File: src/rtl/audio_tx_buffer.sv
`timescale 1ns/1ps
// audio_tx_buffer
//   Playback sample buffer for the WM8978 serial transmitter. The DSP side writes
//   32-bit samples into a FIFO. The transmitter pulses tx_done once per frame, and
//   the next sample is then presented on dac_data. Playback waits until PREFILL
//   samples are buffered. If the FIFO runs dry during playback, the buffer outputs
//   silence, counts an underrun and primes again.
// Ports
//   aud_bclk     in   bit clock, the only clock (posedge)
//   sys_rst      in   asynchronous active-low reset
//   clr          in   synchronous flush back to IDLE with counters cleared
//   wr_en        in   write request
//   wr_data      in   sample to store
//   full         out  FIFO holds DEPTH entries
//   level        out  occupancy 0..DEPTH
//   tx_done      in   frame-sent pulse from the transmitter
//   dac_data     out  registered sample presented to the transmitter
//   running      out  high while in RUN
//   underrun_cnt out  saturating underrun counter
//   ovf          out  sticky: a write was attempted while full
module audio_tx_buffer #(
  parameter int DEPTH   = 16,
  parameter int AW      = 4,
  parameter int PREFILL = 8
) (
  input  logic          aud_bclk,
  input  logic          sys_rst,
  input  logic          clr,
  input  logic          wr_en,
  input  logic [31:0]   wr_data,
  output logic          full,
  output logic [AW:0]   level,
  input  logic          tx_done,
  output logic [31:0]   dac_data,
  output logic          running,
  output logic [15:0]   underrun_cnt,
  output logic          ovf
);

  localparam logic [0:0]  ST_IDLE     = 1'b0;
  localparam logic [0:0]  ST_RUN      = 1'b1;
  localparam logic [AW:0] PTR_ONE     = (AW+1)'(1);
  localparam logic [AW:0] PREFILL_LVL = (AW+1)'(PREFILL);

  logic [31:0] mem [DEPTH];
  logic [AW:0] wr_ptr_reg, rd_ptr_reg;
  logic [0:0]  state_reg;
  logic [31:0] dac_data_reg;
  logic [15:0] underrun_cnt_reg;
  logic        ovf_reg;
  logic        running_reg;

  logic empty;
  logic wr_accept;
  logic pop;
  logic underrun;

  // The pointers carry one extra wrap bit. Two pointers that differ only in
  // that bit mean the FIFO is full. Two equal pointers mean it is empty.
  assign empty = (wr_ptr_reg == rd_ptr_reg);
  assign full  = (wr_ptr_reg[AW] != rd_ptr_reg[AW]) &&
                 (wr_ptr_reg[AW-1:0] == rd_ptr_reg[AW-1:0]);
  assign level = wr_ptr_reg - rd_ptr_reg;

  // The flags come from registered pointers. As a result, a pop does not free
  // space for a write in the same cycle. A write into an empty FIFO is also not
  // visible to a tx_done in the same cycle.
  assign wr_accept = wr_en && !full && !clr;
  assign pop       = tx_done && (state_reg == ST_RUN) && !empty && !clr;
  assign underrun  = tx_done && (state_reg == ST_RUN) && empty && !clr;

  // The storage array has no reset so that it maps onto RAM.
  always_ff @(posedge aud_bclk) begin
    if (wr_accept) begin
      mem[wr_ptr_reg[AW-1:0]] <= wr_data;
    end
  end

  always_ff @(posedge aud_bclk or negedge sys_rst) begin
    if (!sys_rst) begin
      wr_ptr_reg       <= '0;
      rd_ptr_reg       <= '0;
      state_reg        <= ST_IDLE;
      running_reg      <= 1'b0;
      dac_data_reg     <= '0;
      underrun_cnt_reg <= '0;
      ovf_reg          <= 1'b0;
    end else if (clr) begin
      wr_ptr_reg       <= '0;
      rd_ptr_reg       <= '0;
      state_reg        <= ST_IDLE;
      running_reg      <= 1'b0;
      dac_data_reg     <= '0;
      underrun_cnt_reg <= '0;
      ovf_reg          <= 1'b0;
    end else begin
      if (wr_accept) begin
        wr_ptr_reg <= wr_ptr_reg + PTR_ONE;
      end else if (wr_en) begin
        ovf_reg <= 1'b1;
      end

      case (state_reg)
        ST_IDLE: begin
          // While priming, every frame plays silence and nothing is consumed.
          if (tx_done) begin
            dac_data_reg <= '0;
          end
          if (level >= PREFILL_LVL) begin
            state_reg   <= ST_RUN;
            running_reg <= 1'b1;
          end
        end
        default: begin
          if (pop) begin
            dac_data_reg <= mem[rd_ptr_reg[AW-1:0]];
            rd_ptr_reg   <= rd_ptr_reg + PTR_ONE;
          end else if (underrun) begin
            dac_data_reg <= '0;
            if (underrun_cnt_reg != 16'hFFFF) begin
              underrun_cnt_reg <= underrun_cnt_reg + 16'd1;
            end
            state_reg   <= ST_IDLE;
            running_reg <= 1'b0;
          end
        end
      endcase
    end
  end

  assign dac_data     = dac_data_reg;
  assign running      = running_reg;
  assign underrun_cnt = underrun_cnt_reg;
  assign ovf          = ovf_reg;

endmodule
File: config.mk
export PLATFORM = asap7
export DESIGN_NAME = audio_tx_buffer
export DESIGN_NICKNAME = d
export VERILOG_FILES = /design/src/rtl/audio_tx_buffer.sv
export SDC_FILE = /design/constraint.sdc
export NUM_CORES = 1
export LEC_CHECK = 0
export BUFFER_PORTS_ARGS = -buffer_cell BUFx2_ASAP7_75t_R
export CORE_MARGIN = 1
export CORE_UTILIZATION = 30
export CORNER = TC
export CTS_CLUSTER_SIZE = 20
export DETAILED_ROUTE_END_ITERATION = 16
export GPL_TIMING_DRIVEN = 1
export HOLD_SLACK_MARGIN = 10.0
export SETUP_SLACK_MARGIN = 2.0
export SYNTH_ARGS = -nofsm -noshare
export SYNTH_HDL_FRONTEND = slang
export SYNTH_SLANG_ARGS = --single-unit
export TNS_END_PERCENT = 1
File: constraint.sdc
# times in ps, capacitances in fF
create_clock -name aud_bclk -period 1215 [get_ports aud_bclk]
set_input_delay 243 -clock aud_bclk [delete_from_list [all_inputs] [get_ports aud_bclk]]
set_output_delay 243 -clock aud_bclk [all_outputs]
set_load 5 [all_outputs]
==> flow_summary.yaml <==
finish:
  final_core_util: 0.312
  largest_reg_flops: 512
  nets: 2899
  syn_to_final_growth_pct: 3.15
  drive_gt1_frac: 0.182
  diodes: 0
  stdcell_area_sq_um: 393
route:
  route.m3.wl_mm: 3.55
  post_drt_wl_per_cell_um: 2.66
  drt_wl_total_mm: 8.52
  dr.pass1.iters: 4
  m4_length_um: 888
  dr_total_vias: 24603
  ant_nets: 0
  vias_per_cell: 7.68
  wl_m2_mm: 3.96
  drt_iter0_markers: 604
  route.detailed.drc: 0
die:
  die_y_um: 37.6
  start_util: 0.303
  coreArea_sq_um: 1260
  chipWidth_um: 37.6
  ios: 93
  rows: 131
  dieArea_sq_um: 1420
hold_path:
  min_from: "underrun_cnt[15]"
  hold_depth: 1
  hold_end: "underrun_cnt[15]"
  hold_class: "flip-flop to flip-flop"
synth:
  ys_seq_elements: 573
  yosysTopAreaCell: "DFFHQNx1"
  post_synth_num_cell_types: 40
  synthArstFlopShare: 0.106
  synthesis.area_sq_um: 381
  synth_area_leaders: "DFFHQNx1, NOR2x1, AO21x1"
  yosys_warnings: 1
  synth_cells: 2895
  ys.flop_type: "DFFHQNx1"
  yosysSeqAreaShare: 0.453
  yosys.area.top_type_share: 0.392
  synth_area_per_cell_sq_um: 0.132
grt:
  grt_pass1_wl_mm: 12.5
  first_global_vias: 21119
  grt_usage: 0.0699
  grt_max_degree: 133
  grt-ovfl-total: 0
setup_path:
  endpoint_kind: "output pin"
  rrSetupSlack_ps: 556
  r2r-end: "dac_data[11]"
  critPathMaxStageDelay_ps: 118
  crit_path_top_delay_cell: "DFFASRHQNx1"
  path_class: "flip-flop to output pin"
  worstPathRequired_ps: 972
  path_cells: "INVx8, AND2x2, FAx1, MAJx2, MAJx2, XNOR2x2, BUFx2"
  arrival_ps: 518
  reg2reg_depth: 6
  path_common_cell: "MAJx2"
  startpoint_type: "flip-flop"
  r2r-start: "rd_ptr_reg[0]"
  critical_path.max_fanout: 103
clocking:
  cts_resized: 0
  ctsRootBufferMaster: "BUFx8"
  cts.sinks: 573
  cts_buffers: 35
  clock_latency_ps: 98
  cts_hold_buf: 0
  post-cts-setup-buffers: 0
  cts_tree: "built"
  clk_pin_slew_ps: 15
  clockBufferDepth: 3
  h-tree-depth: 2
timing:
  period_share: 0.627
  hold_violations: 0
  rsz0062_at_grt: "no"
  min_period_ps: 761
  slew_violations: 88
  finalClockSkew_ps: 11.8
  fmax_mhz: 1310
  relSlewSlack: -0.223
  setup_viol: 0
  setup-tns-final_ps: 0
  tightest_slew_ps: 391
placed_design:
  io_buffers: 92
  dp_hpwl_mm: 4.84
  dpl_cell_area_sq_um: 380
  gp_congestion: 0.531
run:
  cap_violations: 0
outcome:
  status: "finished with violations"
  violations: "slew limit"
power_and_ir_drop:
  p_leak_nw: 354
  p_per_area_nw_per_um2: 3100
  ir_drop_v: 0.00151
metrics by stage:
step | hold WS [ps] | setup slack (ps) | std cells | total power [mW]
6_report | 62.7 | 454 | 3203 | 1.22
5_1_grt | 65.4 | 424 | 3203 | 1.25
4_1_cts | 63.3 | 436 | 3203 | 1.22
3_5_place_dp | 63.7 | 480 | 3151 | 0.836
3_3_place_gp | 63.0 | 483 | 3151 | 0.835
2_1_floorplan | 59.2 | 620 | 2955 | 0.815
Yosys cell counts, types with 3 or more instances:
library cell,count
AO32x1,32
NOR2x1,521
XNOR2x2,17
BUFx12f,9
AOI21x1,3
BUFx2,164
AO33x2,55
OA21x2,27
NAND2x1,353
AND2x2,29
OR4x1,32
BUFx6f,12
DFFHQNx1,512
BUFx4f,10
AND3x1,23
XOR2x2,6
OR3x1,21
DFFASRHQNx1,61
AO21x1,511
BUFx3,58
AO222x2,7
OAI21x1,18
AND5x1,3
OA211x2,130
INVx1,191
OR2x2,17
AND4x1,5
AO21x2,50
placed cells by master, fill, tap and decap left out, types with 5 or more instances in the layout:
cell type    synthesis  layout
DFFHQNx1           512     512
BUFx2              164     101
AND4x1               5       5
BUFx16f              0      30
OR3x1               21      21
OR4x1               32      32
OAI21x1             18      18
TIEHIx1              1      61
BUFx8                0       5
NAND2x1            353     353
AO222x2              7       7
AO21x1             511     511
XNOR2x2             17      17
AND3x1              23      23
NOR2x1             521     521
AO32x1              32      32
DFFASRHQNx1         61      61
OA21x2              27      27
INVx1              191     189
AND2x2              29      29
OA211x2            130     130
OR2x2               17      17
AO33x2              55      55
XOR2x2               6       6
BUFx3               58      24
AO21x2              50      50
power breakdown:
group | internal (mW) | switching [mW] | total [mW]
sequential | 0.625 | 0.0411 | 0.667
clock | 0.199 | 0.197 | 0.396
combinational | 0.0867 | 0.0665 | 0.154
total | 0.911 | 0.305 | 1.22
worst max-delay path: cells and delay by family (launching register included):
kind / cells / cell delay [ps]
flops: 1 / 118
buf+inv: 2 / 103
fa+ha+maj: 3 / 102
simple gates: 1 / 52
xor+xnor: 1 / 35
kinds of logic (layout without fill, tap and decap cells):
group           count (synthesis)  after routing  synth area share
compound gates                835            835             0.219
xor+xnor                       24             24            0.0101
fa+ha+maj                       4              4           0.00176
buf+inv                       447            367            0.0811
flops                         573            573             0.453
other cells                     1             61          0.000115
simple gates                 1011           1011             0.235
how the worst max path moves through the flow:
stage / startpoint / end
2_1_floorplan: rd_ptr_reg[0] / level[4]
3_3_place_gp: clr / mem[9][29]
3_5_place_dp: clr / mem[0][29]
4_1_cts: rd_ptr_reg[0] / level[4]
5_1_grt: rd_ptr_reg[0] / level[2]
6_report: rd_ptr_reg[0] / level[4]
final cells by class:
cell class | instances | area [sq um]
tie | 61 | 2.67
sequential | 573 | 172
inverter | 194 | 8.68
clock inverter | 5 | 0.933
fill | 5713 | 866
timing repair buffer | 121 | 9.59
clock buffer | 47 | 11.5
tap | 328 | 9.56
multi-input combinational | 1874 | 177
routing by layer:
layer	up-vias	share of wire	GRT usage
M1	9474	-	-
M2	13881	0.46	0.188
M3	1157	0.42	0.122
M4	91	0.10	0.0247
M5	0	0.014	0.00922
M6	0	0	0
M7	-	0	0
No activity file was read; power rests on OpenSTA's default activity.
